The PDK used here is ASAP7 with modified .lib files: the timing, capacitance and power values were changed, while the .lef, .gds and wire RC files are unchanged. All results below are for the modified .lib, and differ from what the original PDK gives.

<file path="config.mk">
export PLATFORM = asap7
export DESIGN_NAME = ram_bank_ctrl_flat
export DESIGN_NICKNAME = d
export VERILOG_FILES = /design/src/rtl/ram_bank_ctrl_pkg.sv /design/src/rtl/ram_bank_ctrl_if.sv /design/src/rtl/ram_bank_ctrl_bank_decode.sv /design/src/rtl/ram_bank_ctrl.sv /design/src/flat_wrapper.sv
export SDC_FILE = /design/constraint.sdc
export NUM_CORES = 1
export LEC_CHECK = 0
export ABC_AREA = 1
export ABC_CLOCK_PERIOD_IN_PS = 425
export BUFFER_PORTS_ARGS = -buffer_cell BUFx4_ASAP7_75t_R
export CORE_MARGIN = 1
export CORE_UTILIZATION = 33
export CORNER = WC
export DETAILED_ROUTE_END_ITERATION = 8
export PLACE_DENSITY_LB_ADDON = 0.2
export SYNTH_ARGS = -nofsm -noshare
export SYNTH_HDL_FRONTEND = slang
export SYNTH_HIERARCHICAL = 1
export SYNTH_MINIMUM_KEEP_SIZE = 0
export SYNTH_SLANG_ARGS = --single-unit
export WC_NLDM_LIB_FILES = /design/modified/asap7sc7p5t_AO_RVT_SS_nldm_211120.lib /design/modified/asap7sc7p5t_INVBUF_RVT_SS_nldm_220122.lib /design/modified/asap7sc7p5t_OA_RVT_SS_nldm_211120.lib /design/modified/asap7sc7p5t_SIMPLE_RVT_SS_nldm_211120.lib /design/modified/asap7sc7p5t_SEQ_RVT_SS_nldm_220123.lib
</file>
<file path="constraint.sdc">
# times in ps, capacitances in fF
create_clock -name clk -period 425 [get_ports clk]
set_input_delay 42.5 -clock clk [delete_from_list [all_inputs] [get_ports clk]]
set_output_delay 42.5 -clock clk [all_outputs]
set_load 1 [all_outputs]
</file>
<file path="src/rtl/ram_bank_ctrl_pkg.sv">
// rtl/ram_bank_ctrl_pkg.sv - shared constants and FSM state type for the RAM bank controller
// Purpose: bank/data geometry, wait-counter width and the controller state encoding.
// Ports: none (package).
package ram_bank_ctrl_pkg;

  localparam int NUM_BANKS = 16;
  localparam int BANK_W    = 4;
  localparam int DATA_W    = 8;
  // Wide enough to hold READ_LAT-1 for the full legal READ_LAT range of 1..7.
  localparam int CNT_W     = 3;

  typedef enum logic [1:0] {
    ST_IDLE    = 2'd0,
    ST_ACCESS  = 2'd1,
    ST_CAPTURE = 2'd2,
    ST_RESP    = 2'd3
  } state_e;

endpackage

</file>
<file path="src/rtl/ram_bank_ctrl_if.sv">
// rtl/ram_bank_ctrl_if.sv - request/response handshake bundle of the RAM bank controller
// Purpose: groups the valid/ready request channel and the valid/ready response channel.
// Ports (signals):
//   req_valid/req_ready/req_we/req_addr/req_wdata  request channel (master -> slave)
//   rsp_valid/rsp_ready/rsp_rdata                  response channel (slave -> master)
// Modports: master = requester, slave = controller.
interface ram_bank_ctrl_if
  import ram_bank_ctrl_pkg::*;
#(
  parameter int WORD_W = 8
) ();

  logic                  req_valid;
  logic                  req_ready;
  logic                  req_we;
  logic [WORD_W+3:0]     req_addr;
  logic [DATA_W-1:0]     req_wdata;
  logic                  rsp_valid;
  logic                  rsp_ready;
  logic [DATA_W-1:0]     rsp_rdata;

  modport master (
    output req_valid, req_we, req_addr, req_wdata, rsp_ready,
    input  req_ready, rsp_valid, rsp_rdata
  );

  modport slave (
    input  req_valid, req_we, req_addr, req_wdata, rsp_ready,
    output req_ready, rsp_valid, rsp_rdata
  );

endinterface

</file>
<file path="src/rtl/ram_bank_ctrl_bank_decode.sv">
// rtl/ram_bank_ctrl_bank_decode.sv - 4-to-16 one-hot bank chip-select decoder with enable
// Purpose: turns the latched bank index into a one-hot chip-select while enabled.
// Ports:
//   en      in   1          decoder enable; all outputs 0 when low
//   sel     in   BANK_W     bank index
//   onehot  out  NUM_BANKS  one-hot chip-select
module bank_decode
  import ram_bank_ctrl_pkg::*;
(
  input  logic                 en,
  input  logic [BANK_W-1:0]    sel,
  output logic [NUM_BANKS-1:0] onehot
);

  always_comb begin
    onehot = '0;
    if (en) begin
      onehot[sel] = 1'b1;
    end
  end

endmodule

</file>
<file path="src/rtl/ram_bank_ctrl.sv">
// rtl/ram_bank_ctrl.sv - single-byte read/write sequencer for a 16-bank byte-wide RAM and its read mux
// Purpose: accepts one request at a time, drives bank chip-select/address/data, gates exactly
//   one bank through the mux for one cycle on reads, and returns the captured byte.
// Ports:
//   clk, rst_n   clock, asynchronous active-low reset
//   bus          request/response handshake (slave side)
//   bank_cs      out  16      one-hot chip-select, decoded from registered bank + state
//   bank_we      out  1       write strobe (write ACCESS cycle only)
//   bank_addr    out  WORD_W  word address
//   bank_wdata   out  8       write byte
//   mux_sel      out  4       mux select (latched bank while busy, 0 in IDLE)
//   mux_en       out  1       mux enable (CAPTURE only)
//   mux_out      in   8       selected byte from mux
module ram_bank_ctrl
  import ram_bank_ctrl_pkg::*;
#(
  parameter int WORD_W   = 8,
  parameter int READ_LAT = 1
) (
  input  logic                 clk,
  input  logic                 rst_n,
  ram_bank_ctrl_if.slave       bus,
  output logic [NUM_BANKS-1:0] bank_cs,
  output logic                 bank_we,
  output logic [WORD_W-1:0]    bank_addr,
  output logic [DATA_W-1:0]    bank_wdata,
  output logic [BANK_W-1:0]    mux_sel,
  output logic                 mux_en,
  input  logic [DATA_W-1:0]    mux_out
);

  localparam logic [CNT_W-1:0] LAT_LOAD = CNT_W'(READ_LAT - 1);

  state_e              state_q, state_d;
  logic [CNT_W-1:0]    cnt_q, cnt_d;
  logic                we_q, we_d;
  logic [BANK_W-1:0]   bank_q, bank_d;
  logic [WORD_W-1:0]   addr_q, addr_d;
  logic [DATA_W-1:0]   wdata_q, wdata_d;
  logic [DATA_W-1:0]   rdata_q, rdata_d;
  logic                req_ready_q, req_ready_d;
  logic                rsp_valid_q, rsp_valid_d;
  logic                bank_we_q, bank_we_d;
  logic                mux_en_q, mux_en_d;
  logic [BANK_W-1:0]   mux_sel_q, mux_sel_d;
  logic                cs_en;

  always_comb begin
    state_d = state_q;
    cnt_d   = cnt_q;
    we_d    = we_q;
    bank_d  = bank_q;
    addr_d  = addr_q;
    wdata_d = wdata_q;
    rdata_d = rdata_q;

    case (state_q)
      ST_IDLE: begin
        if (bus.req_valid && req_ready_q) begin
          state_d = ST_ACCESS;
          cnt_d   = LAT_LOAD;
          we_d    = bus.req_we;
          bank_d  = bus.req_addr[WORD_W +: BANK_W];
          addr_d  = bus.req_addr[WORD_W-1:0];
          wdata_d = bus.req_wdata;
        end
      end
      ST_ACCESS: begin
        if (we_q) begin
          state_d = ST_RESP;
        end else if (cnt_q == '0) begin
          state_d = ST_CAPTURE;
        end else begin
          cnt_d = cnt_q - CNT_W'(1);
        end
      end
      ST_CAPTURE: begin
        rdata_d = mux_out;
        state_d = ST_RESP;
      end
      ST_RESP: begin
        if (bus.rsp_ready) begin
          state_d = ST_IDLE;
        end
      end
      default: state_d = ST_IDLE;
    endcase

    // Registered outputs are computed from the next state so they line up with the state
    // register rather than trailing it by a cycle.
    req_ready_d = (state_d == ST_IDLE);
    rsp_valid_d = (state_d == ST_RESP);
    bank_we_d   = (state_d == ST_ACCESS) && we_d;
    mux_en_d    = (state_d == ST_CAPTURE);
    mux_sel_d   = (state_d == ST_IDLE) ? '0 : bank_d;
  end

  always_ff @(posedge clk or negedge rst_n) begin
    if (!rst_n) begin
      state_q     <= ST_IDLE;
      cnt_q       <= '0;
      we_q        <= 1'b0;
      bank_q      <= '0;
      addr_q      <= '0;
      wdata_q     <= '0;
      rdata_q     <= '0;
      req_ready_q <= 1'b1;
      rsp_valid_q <= 1'b0;
      bank_we_q   <= 1'b0;
      mux_en_q    <= 1'b0;
      mux_sel_q   <= '0;
    end else begin
      state_q     <= state_d;
      cnt_q       <= cnt_d;
      we_q        <= we_d;
      bank_q      <= bank_d;
      addr_q      <= addr_d;
      wdata_q     <= wdata_d;
      rdata_q     <= rdata_d;
      req_ready_q <= req_ready_d;
      rsp_valid_q <= rsp_valid_d;
      bank_we_q   <= bank_we_d;
      mux_en_q    <= mux_en_d;
      mux_sel_q   <= mux_sel_d;
    end
  end

  // Chip-select is decoded from registered state so it drops as soon as reset hits.
  assign cs_en = (state_q == ST_ACCESS) || (state_q == ST_CAPTURE);

  bank_decode u_bank_decode (
    .en     (cs_en),
    .sel    (bank_q),
    .onehot (bank_cs)
  );

  assign bus.req_ready = req_ready_q;
  assign bus.rsp_valid = rsp_valid_q;
  assign bus.rsp_rdata = rdata_q;
  assign bank_we       = bank_we_q;
  assign bank_addr     = addr_q;
  assign bank_wdata    = wdata_q;
  assign mux_sel       = mux_sel_q;
  assign mux_en        = mux_en_q;

endmodule

</file>
<file path="src/flat_wrapper.sv">
// flat-port wrapper written by rule: the top's interface ports become plain ports
module ram_bank_ctrl_flat import ram_bank_ctrl_pkg::*;
#(
  parameter int WORD_W   = 8,
  parameter int READ_LAT = 1
)
  (clk, rst_n, bank_cs, bank_we, bank_addr, bank_wdata, mux_sel, mux_en, mux_out, bus_req_valid, bus_req_we, bus_req_addr, bus_req_wdata, bus_rsp_ready, bus_req_ready, bus_rsp_valid, bus_rsp_rdata);
  ram_bank_ctrl_if #(.WORD_W(WORD_W)) bus_i ();
  input  logic clk;
  input  logic rst_n;
  output logic [NUM_BANKS-1:0] bank_cs;
  output logic bank_we;
  output logic [WORD_W-1:0] bank_addr;
  output logic [DATA_W-1:0] bank_wdata;
  output logic [BANK_W-1:0] mux_sel;
  output logic mux_en;
  input  logic [DATA_W-1:0] mux_out;
  input wire logic [$bits(bus_i.req_valid)-1:0] bus_req_valid;
  input wire logic [$bits(bus_i.req_we)-1:0] bus_req_we;
  input wire logic [$bits(bus_i.req_addr)-1:0] bus_req_addr;
  input wire logic [$bits(bus_i.req_wdata)-1:0] bus_req_wdata;
  input wire logic [$bits(bus_i.rsp_ready)-1:0] bus_rsp_ready;
  output wire logic [$bits(bus_i.req_ready)-1:0] bus_req_ready;
  output wire logic [$bits(bus_i.rsp_valid)-1:0] bus_rsp_valid;
  output wire logic [$bits(bus_i.rsp_rdata)-1:0] bus_rsp_rdata;
  assign bus_i.req_valid = bus_req_valid;
  assign bus_i.req_we = bus_req_we;
  assign bus_i.req_addr = bus_req_addr;
  assign bus_i.req_wdata = bus_req_wdata;
  assign bus_i.rsp_ready = bus_rsp_ready;
  assign bus_req_ready = bus_i.req_ready;
  assign bus_rsp_valid = bus_i.rsp_valid;
  assign bus_rsp_rdata = bus_i.rsp_rdata;
  ram_bank_ctrl #(.WORD_W(WORD_W), .READ_LAT(READ_LAT)) u_core (.clk(clk), .rst_n(rst_n), .bus(bus_i), .bank_cs(bank_cs), .bank_we(bank_we), .bank_addr(bank_addr), .bank_wdata(bank_wdata), .mux_sel(mux_sel), .mux_en(mux_en), .mux_out(mux_out));
endmodule
</file>
<file path="asap7_excerpts/config.mk">
# Excerpt of asap7/config.mk
# The design's config.mk overrides what is set with ?=.
export DONT_USE_CELLS          = *x1p*_ASAP7* *xp*_ASAP7*
export DONT_USE_CELLS          += SDF* ICG*
export IO_PLACER_H             ?= M4
export IO_PLACER_V             ?= M5
export MIN_ROUTING_LAYER       ?= M2
export MIN_CLK_ROUTING_LAYER   ?= M4
export MAX_ROUTING_LAYER       ?= M7
</file>
<file path="asap7_excerpts/tech.lef">
# Excerpt of asap7/lef/asap7_tech_1x_201209.lef
LAYER M1
  TYPE ROUTING ;
  DIRECTION VERTICAL ;
  PITCH 0.036 ;
  WIDTH 0.018 ;
END M1
LAYER M2
  TYPE ROUTING ;
  DIRECTION HORIZONTAL ;
  WIDTH 0.018 ;
  PITCH 0.045 0.036 ;
END M2
LAYER M3
  TYPE ROUTING ;
  DIRECTION VERTICAL ;
  PITCH 0.036 ;
  WIDTH 0.018 ;
END M3
LAYER M4
  TYPE ROUTING ;
  DIRECTION HORIZONTAL ;
  PITCH 0.048 ;
  WIDTH 0.024 ;
END M4
LAYER M5
  TYPE ROUTING ;
  DIRECTION VERTICAL ;
  PITCH 0.048 ;
  WIDTH 0.024 ;
END M5
LAYER M6
  TYPE ROUTING ;
  DIRECTION HORIZONTAL ;
  PITCH 0.064 ;
  WIDTH 0.032 ;
END M6
LAYER M7
  TYPE ROUTING ;
  DIRECTION VERTICAL ;
  PITCH 0.064 ;
  WIDTH 0.032 ;
  TYPE ROUTING ;
  DIRECTION VERTICAL ;
END M7
# Excerpt of asap7/lef/asap7sc7p5t_28_R_1x_220121a.lef
SITE asap7sc7p5t
  CLASS CORE ;
  SIZE 0.054 BY 0.270 ;
END asap7sc7p5t
</file>
<file path="asap7_excerpts/setRC.tcl">
# Excerpt of asap7/setRC.tcl
# kohm/um and fF/um, for estimates until the routed wires are extracted.
set_layer_rc -layer M2 -resistance 4.62311E-02 -capacitance 1.84542E-01
set_layer_rc -layer M3 -resistance 3.63251E-02 -capacitance 1.53955E-01
set_layer_rc -layer M4 -resistance 2.03083E-02 -capacitance 1.89434E-01
set_layer_rc -layer M5 -resistance 1.93005E-02 -capacitance 1.71593E-01
set_layer_rc -layer M6 -resistance 1.18619E-02 -capacitance 1.76146E-01
set_layer_rc -layer M7 -resistance 1.25311E-02 -capacitance 1.47030E-01
set_wire_rc -signal -resistance 3.23151E-02 -capacitance 1.73323E-01
set_wire_rc -clock -resistance 5.13971E-02 -capacitance 1.44549E-01
</file>
<file path="asap7_excerpts/modified/cells.lib">
/* Modified .lib (not the original ASAP7 values) */
/* Excerpt of the modified library that the flow read. It holds, for a selection of cell families,
   the type with the most instances after synthesis of run 1. It also covers part of the worst setup
   path after synthesis of run 1. Delay tables are given for some arcs of that path, cut to the rows
   and columns near its slews and loads. The other tables are samples, cut to their first index
   points. Units and nominal conditions, the same in each file, are given once. Everything else is
   left out. */
/* /design/modified/asap7sc7p5t_AO_RVT_SS_nldm_211120.lib (modified) */
library (asap7sc7p5t_AO_RVT_SS_nldm_211120) {
  delay_model : table_lookup;
  capacitive_load_unit (1,ff);
  leakage_power_unit : "1pW";
  time_unit : "1ps";
  voltage_unit : "1V";
  nom_voltage : 0.63;
  lu_table_template (delay_template_7x7_x1) {
    variable_1 : input_net_transition;
    variable_2 : total_output_net_capacitance;
  }
  power_lut_template (power_template_7x7_x1) {
    variable_1 : input_transition_time;
    variable_2 : total_output_net_capacitance;
  }
  cell (AO21x1_ASAP7_75t_R) {
    area : 0.08748;
    leakage_power () {
      value : 1850.86;
    }
    pin (Y) {
      direction : output;
      function : "(A1 * A2) + (B)";
      timing () {
        related_pin : "A1";
        timing_sense : positive_unate;
        timing_type : combinational;
        cell_rise (delay_template_7x7_x1) {
          index_1 ("5, 10");
          index_2 ("0.72, 1.44, 2.88");
          values ( \
            "17.4166, 21.1227, 27.9509", \
            "18.3078, 22.0162, 28.8433" \
          );
        }
      }
      internal_power () {
        related_pin : "B";
        when : "(!A1 * !A2)";
        rise_power (power_template_7x7_x1) {
          index_1 ("5, 10, 20");
          index_2 ("0.72, 1.44");
          values ( \
            "0.0660539, 0.0682208", \
            "0.0641406, 0.0663913", \
            "0.0606226, 0.0626141" \
          );
        }
      }
    }
    pin (A1) {
      direction : input;
      capacitance : 0.622552;
    }
    pin (A2) {
      direction : input;
      capacitance : 0.639185;
    }
    pin (B) {
      direction : input;
      capacitance : 0.640261;
    }
  }
}
/* /design/modified/asap7sc7p5t_INVBUF_RVT_SS_nldm_220122.lib (modified) */
library (asap7sc7p5t_INVBUF_RVT_SS_nldm_211120) {
  lu_table_template (delay_template_7x7_x1) {
    variable_1 : input_net_transition;
    variable_2 : total_output_net_capacitance;
  }
  cell (BUFx2_ASAP7_75t_R) {
    area : 0.0729;
    leakage_power () {
      value : 3055.16;
    }
    pin (Y) {
      direction : output;
      function : "A";
      timing () {
        related_pin : "A";
        timing_sense : positive_unate;
        timing_type : combinational;
        cell_rise (delay_template_7x7_x1) {
          index_1 ("5, 10, 20");
          index_2 ("1.44, 2.88, 5.76");
          values ( \
            "19.7698, 24.0609, 31.886", \
            "21.3064, 25.6167, 33.3613", \
            "24.2166, 28.488, 36.3203" \
          );
        }
      }
    }
    pin (A) {
      direction : input;
      capacitance : 0.562215;
    }
  }
  cell (INVx1_ASAP7_75t_R) {
    area : 0.04374;
    leakage_power () {
      value : 1400.17;
    }
    pin (Y) {
      direction : output;
      function : "!A";
    }
    pin (A) {
      direction : input;
      capacitance : 0.61928;
    }
  }
  cell (INVx4_ASAP7_75t_R) {
    area : 0.08748;
    pin (Y) {
      direction : output;
      function : "!A";
      timing () {
        related_pin : "A";
        timing_sense : negative_unate;
        timing_type : combinational;
        cell_rise (delay_template_7x7_x1) {
          index_1 ("40, 80");
          index_2 ("5.76, 11.52");
          values ( \
            "26.3191, 36.6823", \
            "35.3051, 49.724" \
          );
        }
      }
    }
    pin (A) {
      direction : input;
      capacitance : 2.32291;
    }
  }
}
/* /design/modified/asap7sc7p5t_OA_RVT_SS_nldm_211120.lib (modified) */
library (asap7sc7p5t_OA_RVT_SS_nldm_211120) {
  lu_table_template (delay_template_7x7_x1) {
    variable_1 : input_net_transition;
    variable_2 : total_output_net_capacitance;
  }
  cell (OAI21x1_ASAP7_75t_R) {
    area : 0.11664;
    leakage_power () {
      value : 4028.43;
    }
    pin (Y) {
      direction : output;
      function : "(!A1 * !A2) + (!B)";
      timing () {
        related_pin : "A1";
        timing_sense : negative_unate;
        timing_type : combinational;
        cell_rise (delay_template_7x7_x1) {
          index_1 ("5, 10, 20");
          index_2 ("0.72, 1.44, 2.88");
          values ( \
            "12.0897, 15.8306, 23.1977", \
            "13.2183, 16.9415, 24.3615", \
            "15.6387, 19.3713, 26.8049" \
          );
        }
      }
    }
    pin (A1) {
      direction : input;
      capacitance : 0.915134;
    }
    pin (A2) {
      direction : input;
      capacitance : 0.778187;
    }
    pin (B) {
      direction : input;
      capacitance : 1.03913;
    }
  }
}
/* /design/modified/asap7sc7p5t_SIMPLE_RVT_SS_nldm_211120.lib (modified) */
library (asap7sc7p5t_SIMPLE_RVT_SS_nldm_211120) {
  lu_table_template (delay_template_7x7_x1) {
    variable_1 : input_net_transition;
    variable_2 : total_output_net_capacitance;
  }
  power_lut_template (power_template_7x7_x1) {
    variable_1 : input_transition_time;
    variable_2 : total_output_net_capacitance;
  }
  cell (AND2x2_ASAP7_75t_R) {
    area : 0.08748;
    leakage_power () {
      value : 2890.83;
    }
    pin (Y) {
      direction : output;
      function : "(A * B)";
      internal_power () {
        related_pin : "B";
        rise_power (power_template_7x7_x1) {
          index_1 ("5, 10");
          index_2 ("1.44, 2.88, 5.76");
          values ( \
            "0.147179, 0.153592, 0.159287", \
            "0.145379, 0.151367, 0.157218" \
          );
        }
      }
    }
    pin (A) {
      direction : input;
      capacitance : 0.425121;
    }
    pin (B) {
      direction : input;
      capacitance : 0.465869;
    }
  }
  cell (AND3x2_ASAP7_75t_R) {
    area : 0.10206;
    pin (Y) {
      direction : output;
      function : "(A * B * C)";
      timing () {
        related_pin : "B";
        timing_sense : positive_unate;
        timing_type : combinational;
        cell_rise (delay_template_7x7_x1) {
          index_1 ("40, 80");
          index_2 ("2.88, 5.76");
          values ( \
            "41.8139, 50.0765", \
            "48.6535, 57.0446" \
          );
        }
      }
    }
    pin (A) {
      direction : input;
      capacitance : 0.520665;
    }
    pin (B) {
      direction : input;
      capacitance : 0.484008;
    }
    pin (C) {
      direction : input;
      capacitance : 0.515111;
    }
  }
  cell (NAND2x1_ASAP7_75t_R) {
    area : 0.08748;
    pin (Y) {
      direction : output;
      function : "(!A) + (!B)";
      timing () {
        related_pin : "B";
        timing_sense : negative_unate;
        timing_type : combinational;
        cell_fall (delay_template_7x7_x1) {
          index_1 ("40, 80");
          index_2 ("2.88, 5.76, 11.52, 23.04");
          values ( \
            "33.651, 47.8849, 75.3374, 130.374", \
            "44.4799, 62.3209, 90.7238, 145.716" \
          );
        }
      }
    }
    pin (A) {
      direction : input;
      capacitance : 1.13763;
    }
    pin (B) {
      direction : input;
      capacitance : 1.13707;
    }
  }
  cell (NAND2x2_ASAP7_75t_R) {
    area : 0.1458;
    leakage_power () {
      value : 2651.73;
    }
    pin (Y) {
      direction : output;
      function : "(!A) + (!B)";
    }
    pin (A) {
      direction : input;
      capacitance : 2.2032;
    }
    pin (B) {
      direction : input;
      capacitance : 2.35047;
    }
  }
  cell (NOR2x1_ASAP7_75t_R) {
    area : 0.08748;
    leakage_power () {
      value : 2164.05;
    }
    pin (Y) {
      direction : output;
      function : "(!A * !B)";
      timing () {
        related_pin : "A";
        timing_sense : negative_unate;
        timing_type : combinational;
        cell_rise (delay_template_7x7_x1) {
          index_1 ("5, 10");
          index_2 ("0.72, 1.44");
          values ( \
            "14.2236, 18.9667", \
            "15.8883, 20.6666" \
          );
        }
      }
    }
    pin (A) {
      direction : input;
      capacitance : 0.911999;
    }
    pin (B) {
      direction : input;
      capacitance : 0.926984;
    }
  }
  cell (TIEHIx1_ASAP7_75t_R) {
    area : 0.04374;
    leakage_power () {
      value : 1.43322;
    }
    pin (H) {
      direction : output;
      function : "1";
    }
  }
}
/* /design/modified/asap7sc7p5t_SEQ_RVT_SS_nldm_220123.lib (modified) */
library (asap7sc7p5t_SEQ_RVT_SS_nldm_220123) {
  lu_table_template (delay_template_7x7) {
    variable_1 : input_net_transition;
    variable_2 : total_output_net_capacitance;
  }
  power_lut_template (passive_power_template_7x1) {
    variable_1 : input_transition_time;
  }
  cell (DFFASRHQNx1_ASAP7_75t_R) {
    area : 0.37908;
    leakage_power () {
      value : 9330.23;
    }
    pin (QN) {
      direction : output;
      function : "IQN";
      timing () {
        related_pin : "CLK";
        timing_sense : non_unate;
        timing_type : rising_edge;
        cell_fall (delay_template_7x7) {
          index_1 ("5, 10");
          index_2 ("2.88, 5.76, 11.52");
          values ( \
            "76.8816, 92.0886, 116.261", \
            "78.255, 93.4516, 117.651" \
          );
        }
      }
    }
    pin (CLK) {
      direction : input;
      capacitance : 0.420963;
      internal_power () {
        when : "(!D * !RESETN * !SETN * !QN)";
        rise_power (passive_power_template_7x1) {
          index_1 ("5, 10, 20");
          values ( \
            "0.222881, 0.221231, 0.218616" \
          );
        }
      }
    }
    pin (D) {
      direction : input;
      capacitance : 0.511977;
    }
    pin (RESETN) {
      direction : input;
      capacitance : 0.682904;
    }
    pin (SETN) {
      direction : input;
      capacitance : 0.995618;
    }
    ff (IQN,IQNN) {
      clear : "!SETN";
      clocked_on : "CLK";
      next_state : "!D";
      preset : "!RESETN";
    }
  }
}
</file>
(results with the modified .lib)
**Yosys cells after proc, flatten, opt, wreduce, memory -nomap -nowiden**

Index checks and enable logic that the tools add are counted.
W data, S select, Z words.

- Word-level logic and storage cells: 51
- Register bits: 42

- Eq/ne operators: 9
- Mux-type cells: 17
- Reductions and logical operators: 10
- Add/subtract/negate cells: 1
- Magnitude comparators: 2

Operator list:

| operator | number |
|---|---|
| $mux W16 | 1 |
| $mux W4 | 3 |
| $mux W3 | 3 |
| $eq A2 B2 Y1 const B | 4 |
| $mux W2 | 4 |
| $pmux W2 S4 | 1 |
| $pmux W3 S2 | 1 |
| $lt A4 B5 Y1 const B | 1 |
| $demux W1 S4 | 1 |
| $eq A2 B1 Y1 const B | 2 |
| $ge A4 B1 Y1 const B | 1 |
| $logic_not A2 Y1 | 2 |
| $ne A2 B2 Y1 const B | 2 |
| $reduce_and A4 Y1 | 1 |
| $logic_and A1 B1 Y1 | 3 |
| $logic_not A3 Y1 | 1 |
| $mux W1 | 3 |
| $sub A3 B1 Y3 const B | 1 |
| $ne A2 B1 Y1 const B | 1 |
| $reduce_and A2 Y1 | 1 |
| $reduce_bool A2 Y1 | 1 |
| $logic_or A1 B1 Y1 | 1 |

**Longest topological paths before layout**

Gate-level depths: netlist of run 1.

- Depth after elaboration: 6
- Mapped depth: 7
- Depth with buffers taken out: 7

**By module**

The synthesis of run 1 kept the hierarchy.

By module, submodules not included:

| module | times used | area an instance (um^2) | cells an instance | seq. area each (um^2) |
|---|---|---|---|---|
| ram_bank_ctrl | 1 | 28.110 | 193 | 15.921 |
| bank_decode | 1 | 3.762 | 27 | 0.000 |

**Worst setup path before layout of run 1**

OpenSTA, ideal clock, no wires.

- Path type: register -> output
- Start point: reg u_core.state_q[1]
- End point: out bank_cs[11]
- Arrival: 307.2 ps
- Required time: 382.5 ps
- Setup slack: 75.3 ps
- Stages on the path, launching flop included: 6
- Buffers on the path: 0
- Cells stage by stage: DFFASRHQNx1 -> INVx4 -> NAND2x1 -> NAND2x1 -> AND3x2 -> AND2x4

- Word-level cells in the longest chain between the ends: 3
- Elaborated cells between the ends (all ways): 4
- Those cells by class: eq/ne (2); mux (1); reduce/logical (1)

RTL lines:

| what | RTL line | source |
|---|---|---|
| start, declared | ram_bank_ctrl.sv:34 | `state_e state_q, state_d;` |
| start signal, assigned | ram_bank_ctrl.sv:113 | `state_q <= state_d;` |
| $eq A2 B1 Y1 / $eq A2 B2 Y1 (equally long branches) | ram_bank_ctrl.sv:129 | `assign cs_en = (state_q == ST_ACCESS) \|\| (state_q == ST_CAPTURE);` |
| $logic_or A1 B1 Y1 (*) | ram_bank_ctrl.sv:129 |  |
| named net u_core.cs_en | ram_bank_ctrl.sv:46 | `logic cs_en;` |
| $mux W16 (*) | ram_bank_ctrl_bank_decode.sv:17 | `if (en) begin` |
| end, declared | flat_wrapper.sv:11 | `output logic [NUM_BANKS-1:0] bank_cs;` |

Mark *: on every way through the listed nets, which the timed path passes. The rest lies on a longest branch.

**Worst setup path in the final report of run 1**

Same ends and word-level chain as after synthesis.

**The excerpt's cells in the synthesized netlist of run 1**

Instances and area:

| library cell | number | area of all instances (um^2) |
|---|---|---|
| INVx1 | 43 | 1.881 |
| DFFASRHQNx1 | 42 | 15.921 |
| AO21x1 | 29 | 2.537 |
| AND2x2 | 24 | 2.100 |
| OAI21x1 | 12 | 1.400 |
| NOR2x1 | 7 | 0.612 |
| BUFx2 | 4 | 0.292 |
| NAND2x2 | 3 | 0.437 |
| INVx4 | 3 | 0.262 |
| NAND2x1 | 3 | 0.262 |
| AND3x2 | 1 | 0.102 |
| TIEHIx1 | 1 | 0.044 |
| types not in the excerpt (9) | 48 | 6.022 |
| all cells | 220 | 31.872 |

**Cell delays on the worst setup path before layout of run 1**

OpenSTA, ideal clock, no wires.

- Path type: register -> output
- Launch clock arrival: 0.0 ps

Arc by arc:

| library cell | pins | transitions | input transition (ps) | fanout | load capacitance (fF) | cell delay (ps) |
|---|---|---|---|---|---|---|
| DFFASRHQNx1 | CLK to QN | rise to fall | 0.0 | 4 | 6.02 | 91.8 |
| INVx4 | A to Y | fall to rise | 66.1 | 10 | 6.33 | 33.5 |
| NAND2x1 | B to Y | rise to fall | 40.5 | 9 | 6.21 | 50.2 |
| NAND2x1 | A to Y | fall to rise | 70.8 | 4 | 3.07 | 59.8 |
| AND3x2 | B to Y | rise to rise | 71.7 | 4 | 3.47 | 49.0 |
| AND2x4 | B to Y | rise to rise | 28.4 | 1 | 1.00 | 23.0 |

- Arrival: 307.2 ps
- Required time: 382.5 ps
- Setup slack: 75.3 ps

(results with the modified .lib)
==> impl_metrics.json, run 1 <==
{
  "n_antenna_cell": 0,
  "grt_pass1_wl_mm": 1.03,
  "synth_area_leaders": "DFFASRHQNx1, AO21x1, AND2x4",
  "skew_ps": 6.85,
  "timing.rr.start": "u_core/state_q[0]$_DFF_PN0_",
  "ys_seq_area_share_pct": 50.0,
  "hp-class": "input pin to asynchronous set/reset pin",
  "drv_cap": 0,
  "cp-end-kind": "output pin",
  "synth_top_area_share_pct": 50.0,
  "worstPathArrival_ps": 361,
  "vias_per_cell": 5.28,
  "num_rows": 36,
  "ys_ff_latch": 42,
  "nets": 385,
  "m3WireLength_um": 262,
  "fin_setup_tns_ps": 0,
  "wirelength_um": 629,
  "relSlewSlack_pct": 62.8,
  "clk_pin_slew_ps": 46,
  "cts_tree": "done",
  "report.final.slew_viol_count": 0,
  "cp_max_fo": 4,
  "antenna_left": 0,
  "leakage_nw": 924,
  "start_util_pct": 33.5,
  "endpoint": "bank_cs[11]",
  "clock_latency_ps": 65,
  "status": "finished, final reports clean",
  "reg2reg_to": "u_core/cnt_q[1]$_DFFE_PN0P_",
  "p_total_mw": 0.523,
  "crit_type": "register to output pin",
  "ys_types": 21,
  "first_pass_iters": 2,
  "fill_cells": 560,
  "vias": 2245,
  "overflow": 0,
  "io_pins": 81,
  "stdcell_count": 425,
  "initialDrtViolationCount": 21,
  "yosysWarnings": 34,
  "port-buffer-count": 80,
  "grtUsageTotal_pct": 5.76,
  "dp_slack_ps": 68.0,
  "core_area_um2": 95.0,
  "syn_area_um2": 31.9,
  "die_h_um": 11.8,
  "place.gp.congestion": 0.530,
  "rsz0062_at_grt": "no",
  "route.m4.wl_um": 72,
  "start_kind": "register",
  "grt_max_degree": 43,
  "reg2reg_slack_ps": 83,
  "cts_max_level": 2,
  "routedWlPerCell_um": 1.48,
  "final_core_util_pct": 47.3,
  "required_ps": 383,
  "setup_viol": 0,
  "grt_pass1_vias": 2170,
  "setup_slack_ps": 21.1,
  "syn_to_final_growth_pct": 41.0,
  "crit_path_start": "u_core/state_q[1]$_DFF_PN0_",
  "layout-drive-gt1-share_pct": 46.5,
  "syn-instance-count": 220,
  "cts_buffers": 5,
  "cts_sinks": 42,
  "syn_avg_cell_area_um2": 0.145,
  "ir_drop_v": 0.00362,
  "dp.cells": 411,
  "min_period_ps": 404,
  "period_share_pct": 95.0,
  "hold_viol": 0,
  "route.detailed.drc": 0,
  "fmax_ghz": 2.48,
  "power.density_nw_per_um2": 11600,
  "max-clock-path-buffers": 2,
  "dp_hpwl_um": 473,
  "dieArea_um2": 140,
  "m2_length_um": 262,
  "rr_worst_depth": 8,
  "die_w_um": 11.8,
  "yosysTopAreaCell": "DFFASRHQNx1",
  "worst_pin_slew_ps": 119,
  "cts_root_buf": "BUFx2"
}
[synth_stat cells (all sizes together)]
library cell / number
INV: 52
DFFASRHQN: 42
AND2: 41
AO21: 29
AND3: 14
OAI21: 12
NOR2: 11
BUF: 6
NAND2: 6
OA22: 4
AOI21: 2
TIEHI: 1
[power by group]
| group | internal (mW) | leakage, nW | total [mW] | switching (mW) |
|---|---|---|---|---|
| sequential | 0.150 | 217 | 0.170 | 0.0194 |
| clock | 0.0308 | 21.4 | 0.0588 | 0.0279 |
| combinational | 0.153 | 686 | 0.295 | 0.141 |
| total | 0.334 | 924 | 0.523 | 0.188 |
[cells in the final DEF (no fill, tap or decap), types with 2 or more instances in the layout]
master       Yosys  routed
INVx2            5       5
BUFx2            4      16
OA22x2           4       4
OAI21x1         12      12
DFFASRHQNx1     42      42
TIEHIx1          1      42
AOI21x1          2       2
NOR2x2           4       4
INVx1           43      43
AO21x1          29      29
INVx4            3       3
AND3x1          10      10
NAND2x2          3       4
NAND2x1          3       2
AND3x4           3       3
BUFx4            0      80
AND2x2          24      24
AND2x4          17      17
NOR2x1           7       7
[metal layers]
layer | up-vias | track usage, % | share of wire [%]
M1 | 887 | - | -
M2 | 1196 | 13.3 | 42
M3 | 128 | 10.4 | 42
M4 | 34 | 2.97 | 11
M5 | 0 | 1.87 | 4.9
M6 | 0 | 0 | 0
M7 | - | 0 | 0
[registers in the layout (all words and copies together) (netlist names)]
register,cells
u_core/bus.req_ready,1
u_core/mux_sel,4
u_core/state_q,2
u_core/bank_wdata,8
u_core/mux_en,1
u_core/bank_q,4
u_core/we_q,1
u_core/bank_we,1
u_core/bank_addr,8
u_core/cnt_q,3
u_core/bus.rsp_rdata,8
u_core/bus.rsp_valid,1
[kinds of logic (layout without fill, tap and decap cells)]
| family | Yosys count | in the layout | share of synthesized area (%) |
|---|---|---|---|
| AOI/OAI and AO/OA | 47 | 47 | 14.9 |
| buffers and inverters | 58 | 150 | 9.70 |
| DFF | 42 | 42 | 50.0 |
| other | 1 | 42 | 0.137 |
| and+or+nand+nor | 72 | 72 | 25.3 |
[worst min-delay path by stage]
stage                                           startpoint                             endpoint
after floorplan                                      rst_n       u_core/bus.req_ready$_DFF_PN1_
after global placement    u_core/bank_wdata[0]$_DFFE_PN0P_     u_core/bank_wdata[0]$_DFFE_PN0P_
after detailed placement   u_core/bank_addr[1]$_DFFE_PN0P_      u_core/bank_addr[1]$_DFFE_PN0P_
after CTS                                       bus_req_we             u_core/bank_we$_DFF_PN0_
after global routing                            mux_out[3]  u_core/bus.rsp_rdata[3]$_DFFE_PN0P_
final                                                rst_n  u_core/bus.rsp_rdata[0]$_DFFE_PN0P_
[metrics by stage]
step           cell area, um^2  hold WS, ps
4_1_cts                   44.8         4.11
3_5_place_dp              43.6         75.8
2_1_floorplan             33.7         10.8
6_report                  45.0         15.9
5_1_grt                   45.0         11.9
3_3_place_gp              43.6         75.6
[critical path, cell delays in order (launching register included)]
cell         delay, ps
DFFASRHQNx1        102
INVx4               20
NAND2x1             23
NAND2x1             48
AND3x2              51
AND2x4              24
BUFx4               26
[timing repair]
item,in CTS,in global routing
hold buffers,1,1
setup buffers,4,0
setup endpoints to repair,16,16
hold endpoints to repair,1,1
resized for setup,0,1
[layout make-up]
class | count | area, um^2 | share of cell area, %
sequential | 42 | 15.9 | 35.4
multi-input combinational | 119 | 12.9 | 28.6
timing repair buffer | 90 | 8.89 | 19.8
inverter | 52 | 2.51 | 5.58
tap | 72 | 2.10 | 4.67
tie | 42 | 1.84 | 4.09
clock buffer | 8 | 0.816 | 1.82
(Power assumes the default switching activity.)
==> inputs of run 2 (changes only) <==
==> constraint.sdc (replaced) <==
# times in ps, capacitances in fF
create_clock -name clk -period 425 [get_ports clk]
set_input_delay 85 -clock clk [delete_from_list [all_inputs] [get_ports clk]]
set_output_delay 85 -clock clk [all_outputs]
set_load 1 [all_outputs]
(results with the modified .lib)
==> run 2 against run 1 <==
Final area increased by 2.1%. Total power increased by 4.3%. Clock power increased by 29%. Critical path depth did not move. First-iteration DRC count up 62%. Worst hold slack improved by 22 ps.
==> impl_metrics.json, run 2 (synthesis results as in run 1) <==
{
  "status": "finished, final reports clean",
  "layout-drive-gt1-share_pct": 46.0,
  "max-clock-path-buffers": 2,
  "setup_viol": 0,
  "cp_top_family": "simple AND/OR/NAND/NOR gates",
  "report.final.slew_viol_count": 0,
  "leakage_nw": 997,
  "ir_drop_v": 0.00381,
  "stdcell_count": 424,
  "cts_tree": "done",
  "drv_cap": 0,
  "clk_pin_slew_ps": 49,
  "power_switching_mw": 0.191,
  "nets": 384,
  "fmax_ghz": 2.38,
  "cts_sinks": 42,
  "power_switching_share_pct": 35.0,
  "power.density_nw_per_um2": 11900,
  "m3WireLength_um": 262,
  "p_comb_share_pct": 55.1,
  "final_core_util_pct": 48.3,
  "routedWlPerCell_um": 1.49,
  "num_rows": 36,
  "grt_max_degree": 43,
  "first_pass_iters": 2,
  "pwr-share-seq_pct": 31.0,
  "whs_ps": 38.3,
  "cts_root_buf": "BUFx2",
  "overflow": 0,
  "n_antenna_cell": 0,
  "place.gp.congestion": 0.518,
  "min_period_ps": 421,
  "dp_hpwl_um": 483,
  "port-buffer-count": 80,
  "fin_setup_tns_ps": 0,
  "final_cell_mix": "BUFx4, INVx1, DFFASRHQNx1, TIEHIx1, AO21x1",
  "route.m4.wl_um": 85,
  "cts_buffers": 5,
  "skew_ps": 8.31,
  "cts_max_level": 2,
  "crit_top_cell": "NAND2x1",
  "crit_type": "register to output pin",
  "slowest_stage": "DFFASRHQNx1",
  "rsz0062_at_grt": "yes",
  "start_util_pct": 33.5,
  "layout_commonest_cell": "BUFx4",
  "dieArea_um2": 140,
  "relSlewSlack_pct": 60.5,
  "wirelength_um": 633,
  "cpPeakStageDelay_ps": 89,
  "vias": 2229,
  "required_ps": 340,
  "worst_pin_slew_ps": 127,
  "grtUsageTotal_pct": 5.67,
  "syn_to_final_growth_pct": 44.0,
  "cp-end-kind": "output pin",
  "route.detailed.drc": 0,
  "cp_num_buf_inv": 2,
  "p_total_mw": 0.546,
  "clock_latency_ps": 66,
  "dp.cells": 413,
  "worstPathCellList": "INVx2 -> NAND2x1 -> NAND2x1 -> AND3x4 -> AND2x4 -> BUFx6f",
  "cp_max_fo": 4,
  "grt_pass1_wl_mm": 1.02,
  "die_w_um": 11.8,
  "period_share_pct": 99.0,
  "grt_pass1_vias": 2220,
  "core_area_um2": 95.0,
  "m2_length_um": 253,
  "antenna_left": 0,
  "worstPathArrival_ps": 336,
  "start_kind": "register",
  "internal_power_mw": 0.354,
  "ctsHoldBuffers": 0,
  "die_h_um": 11.8,
  "initialDrtViolationCount": 34,
  "hold_viol": 0,
  "clock_power_share_pct": 13.8,
  "io_pins": 81,
  "vias_per_cell": 5.26,
  "hp-class": "input pin to asynchronous set/reset pin"
}
-- run 2: path summary, 6_finish.rpt --
kind                                                       from                              end  slack [ps]  depth (start not counted)
worst max register to register      u_core/state_q[0]$_DFF_PN0_   u_core/bus.rsp_valid$_DFF_PN0_          99                          8
worst min register to register  u_core/bank_addr[1]$_DFFE_PN0P_  u_core/bank_addr[1]$_DFFE_PN0P_          74                          2
min in group clk                                     bus_req_we         u_core/bank_we$_DFF_PN0_          48                          2
worst max-delay path                u_core/state_q[0]$_DFF_PN0_                       bank_cs[1]           4                          6
worst min-delay path                                      rst_n   u_core/bus.rsp_valid$_DFF_PN0_          38                          1
max in group asynchronous                                 rst_n   u_core/bus.req_ready$_DFF_PN1_         323                          1
-- run 2: power by group through the flow --
stage          clock, mW  combinational, mW  sequential [mW]
3_3_place_gp           0              0.290            0.174
3_5_place_dp           0              0.291            0.175
2_1_floorplan          0              0.195            0.173
4_1_cts           0.0772              0.301            0.170
6_report          0.0756              0.301            0.169
5_1_grt           0.0801              0.317            0.172
-- run 2: what timing repair did --
item                       in CTS  in global routing
gates resized for setup        18                 15
pin swaps                       7                  7
setup buffers                   3                  0
setup endpoints to repair      16                 16
-- run 2: stage by stage --
step                      setup WS, ps  cell area (um^2)
after global placement            56.5              43.8
after detailed placement          49.9              43.8
after global routing             -14.6              45.9
after floorplan                   32.8              33.7
after CTS                       0.0356              45.4
final                             4.25              45.9
-- run 2: final cells by class --
cell class	count	area, um^2
multi-input cells	119	12.9
flip-flops and latches	42	15.9
repair buffers	89	9.52
fillers	557	49.1
clock buffers	8	1.08
tie cells	42	1.84
well taps	72	2.10
inverters	52	2.51
-- run 2: routing by layer --
| metal | GRT usage (%) | vias up | part of all wire (%) |
|---|---|---|---|
| M6 | 0 | 0 | 0 |
| M2 | 12.4 | 1181 | 40 |
| M5 | 1.66 | 0 | 4.9 |
| M7 | 0 | - | 0 |
| M4 | 3.72 | 32 | 13 |
| M1 | - | 885 | - |
| M3 | 10.3 | 131 | 41 |
==> inputs of run 3 (changes only) <==
--- a/config.mk
+++ b/config.mk
@@ -6,12 +6,13 @@
 export NUM_CORES = 1
 export LEC_CHECK = 0
 export ABC_AREA = 1
-export ABC_CLOCK_PERIOD_IN_PS = 425
+export ABC_CLOCK_PERIOD_IN_PS = 540
 export BUFFER_PORTS_ARGS = -buffer_cell BUFx4_ASAP7_75t_R
 export CORE_MARGIN = 1
 export CORE_UTILIZATION = 33
 export CORNER = WC
 export DETAILED_ROUTE_END_ITERATION = 8
+export GPL_ROUTABILITY_DRIVEN = 0
 export PLACE_DENSITY_LB_ADDON = 0.2
 export SYNTH_ARGS = -nofsm -noshare
 export SYNTH_HDL_FRONTEND = slang
==> constraint.sdc (replaced) <==
# times in ps, capacitances in fF
create_clock -name clk -period 540 [get_ports clk]
set_input_delay 108 -clock clk [delete_from_list [all_inputs] [get_ports clk]]
set_output_delay 108 -clock clk [all_outputs]
set_load 1 [all_outputs]
(results with the modified .lib)
==> run 3 against run 2 <==
Critical path depth stayed put. Sequential share of layout area up 1.2 points. Total power fell by 26%. Combinational power decreased by 26%. Clock skew fell by 2.5 ps. Global-route usage about the same. Flip-flop and latch count unchanged. Largest power group unchanged.
==> impl_metrics.json, run 3 (synthesis results as in run 1) <==
{
  "p_total_mw": 0.405,
  "dieArea_um2": 140,
  "overflow": 0,
  "endpoint": "bank_cs[8]",
  "dp_hpwl_um": 474,
  "period_share_pct": 92.5,
  "start_kind": "register",
  "min_period_ps": 499,
  "layout_commonest_cell": "BUFx4",
  "grt_max_degree": 43,
  "cts_sinks": 42,
  "status": "finished, final reports clean",
  "cp_num_buf_inv": 2,
  "multi_input_area_um2": 12.8,
  "first_pass_iters": 2,
  "worst-path-stages": 6,
  "skew_ps": 5.79,
  "nets": 379,
  "fmax_ghz": 2.00,
  "syn_to_final_growth_pct": 39.3,
  "route.m4.wl_um": 83,
  "cp-end-kind": "output pin",
  "m3WireLength_um": 260,
  "fin_setup_tns_ps": 0,
  "setup_viol": 0,
  "port-buffer-count": 80,
  "seq_area_um2": 15.9,
  "rr_worst_depth": 6,
  "timing.rr.start": "u_core/state_q[0]$_DFF_PN0_",
  "slowest_stage": "DFFASRHQNx1",
  "dp_slack_ps": 116,
  "initialDrtViolationCount": 18,
  "vias_per_cell": 5.17,
  "max-clock-path-buffers": 2,
  "hp-class": "input pin to asynchronous set/reset pin",
  "layout-drive-gt1-share_pct": 45.1,
  "core_area_um2": 95.0,
  "crit_path_start": "u_core/state_q[0]$_DFF_PN0_",
  "grt_pass1_wl_mm": 1.01,
  "reg2reg_slack_ps": 190,
  "num_rows": 36,
  "worstPathArrival_ps": 391,
  "cp_top_family": "simple AND/OR/NAND/NOR gates",
  "crit_top_cell": "NAND2x1",
  "final_cell_mix": "BUFx4, INVx1, DFFASRHQNx1, TIEHIx1, AO21x1",
  "cp_max_fo": 10,
  "fill_cells": 522,
  "report.final.slew_viol_count": 0,
  "clk_pin_slew_ps": 45,
  "m2_length_um": 249,
  "die_h_um": 11.8,
  "cts_root_buf": "BUFx2",
  "grtUsageTotal_pct": 5.64,
  "setup_slack_ps": 40.6,
  "power.density_nw_per_um2": 9110,
  "rsz0062_at_grt": "no",
  "required_ps": 432,
  "ir_drop_v": 0.00294,
  "routedWlPerCell_um": 1.48,
  "final_area_um2": 44.4,
  "dpl_cell_area_um2": 43.6,
  "n_antenna_cell": 0,
  "cts_max_level": 2,
  "whs_ps": 66.7,
  "worst_pin_slew_ps": 125,
  "ctsHoldBuffers": 0,
  "wirelength_um": 620,
  "cts_tree": "done",
  "crit_type": "register to output pin",
  "antenna_left": 0,
  "route.detailed.drc": 0,
  "die_w_um": 11.8,
  "relSlewSlack_pct": 61.1,
  "cts_setup_buffers": 0,
  "leakage_nw": 914,
  "cpPeakStageDelay_ps": 102,
  "post_cts_resized": 0,
  "grt_pass1_vias": 2204,
  "vias": 2163,
  "drv_cap": 0,
  "reg2reg_to": "u_core/mux_sel[1]$_DFF_PN0_",
  "io_pins": 81,
  "cts_buffers": 5,
  "start_util_pct": 33.5,
  "hold_viol": 0,
  "clock_latency_ps": 63,
  "worstPathCellList": "INVx2 -> NAND2x1 -> NAND2x1 -> AND3x4 -> AND2x4 -> BUFx4"
}
run 3: cell types whose count changed in the layout (fill, tap and decap cells not counted):
cell and change:
AND3x2 +1, AND3x4 -1, BUFx10 +1, BUFx2 -6
BUFx24 -1, BUFx4 +16, BUFx6f -16
run 3: how the worst min path moves through the flow:
stage                                     start                             endpoint  slack [ps]  cells after the start
6_report                                  rst_n  u_core/bus.rsp_rdata[4]$_DFFE_PN0P_          67                      1
5_1_grt                              bus_req_we             u_core/bank_we$_DFF_PN0_          66                      2
4_1_cts                                   rst_n  u_core/bus.rsp_rdata[4]$_DFFE_PN0P_          67                      1
3_5_place_dp   u_core/bank_wdata[4]$_DFFE_PN0P_     u_core/bank_wdata[4]$_DFFE_PN0P_          76                      2
3_3_place_gp   u_core/bank_wdata[0]$_DFFE_PN0P_     u_core/bank_wdata[0]$_DFFE_PN0P_          76                      2
2_1_floorplan                             rst_n       u_core/bus.req_ready$_DFF_PN1_          76                      0
run 3: final cells by class:
| type | count | share of cell area [%] |
|---|---|---|
| Inverter | 52 | 5.65 |
| Multi-Input combinational cell | 119 | 28.9 |
| Timing Repair Buffer | 84 | 19.0 |
| Tap cell | 72 | 4.73 |
| Tie cell | 42 | 4.14 |
| Clock buffer | 7 | 1.74 |
| Sequential cell | 42 | 35.9 |
run 3: worst reg2reg max path: stages, from the launching register on:
cell         delay [ps]
DFFASRHQNx1         102
BUFx2                48
NAND2x2              23
NOR2x2               21
BUFx2                65
AND2x2               45
OA22x2               26
run 3: power by group:
| part | switching, mW | leakage (nW) | internal [mW] |
|---|---|---|---|
| Sequential | 0.0172 | 217 | 0.118 |
| Clock | 0.0218 | 21.4 | 0.0241 |
| Combinational | 0.106 | 676 | 0.116 |
| Total | 0.145 | 914 | 0.259 |
run 3: layer usage:
| layer | share of wire, % | global-route usage (%) |
|---|---|---|
| M2 | 40 | 12.3 |
| M3 | 42 | 10.5 |
| M4 | 13 | 3.49 |
| M5 | 4.4 | 1.60 |
| M6 | 0 | 0 |
| M7 | 0 | 0 |
run 3: metrics by stage:
step | util, % | std cells
global route | 46.7 | 418
detailed placement | 45.9 | 411
global placement | 45.9 | 411
finish | 46.7 | 418
CTS | 46.7 | 418
floorplan | - | 261
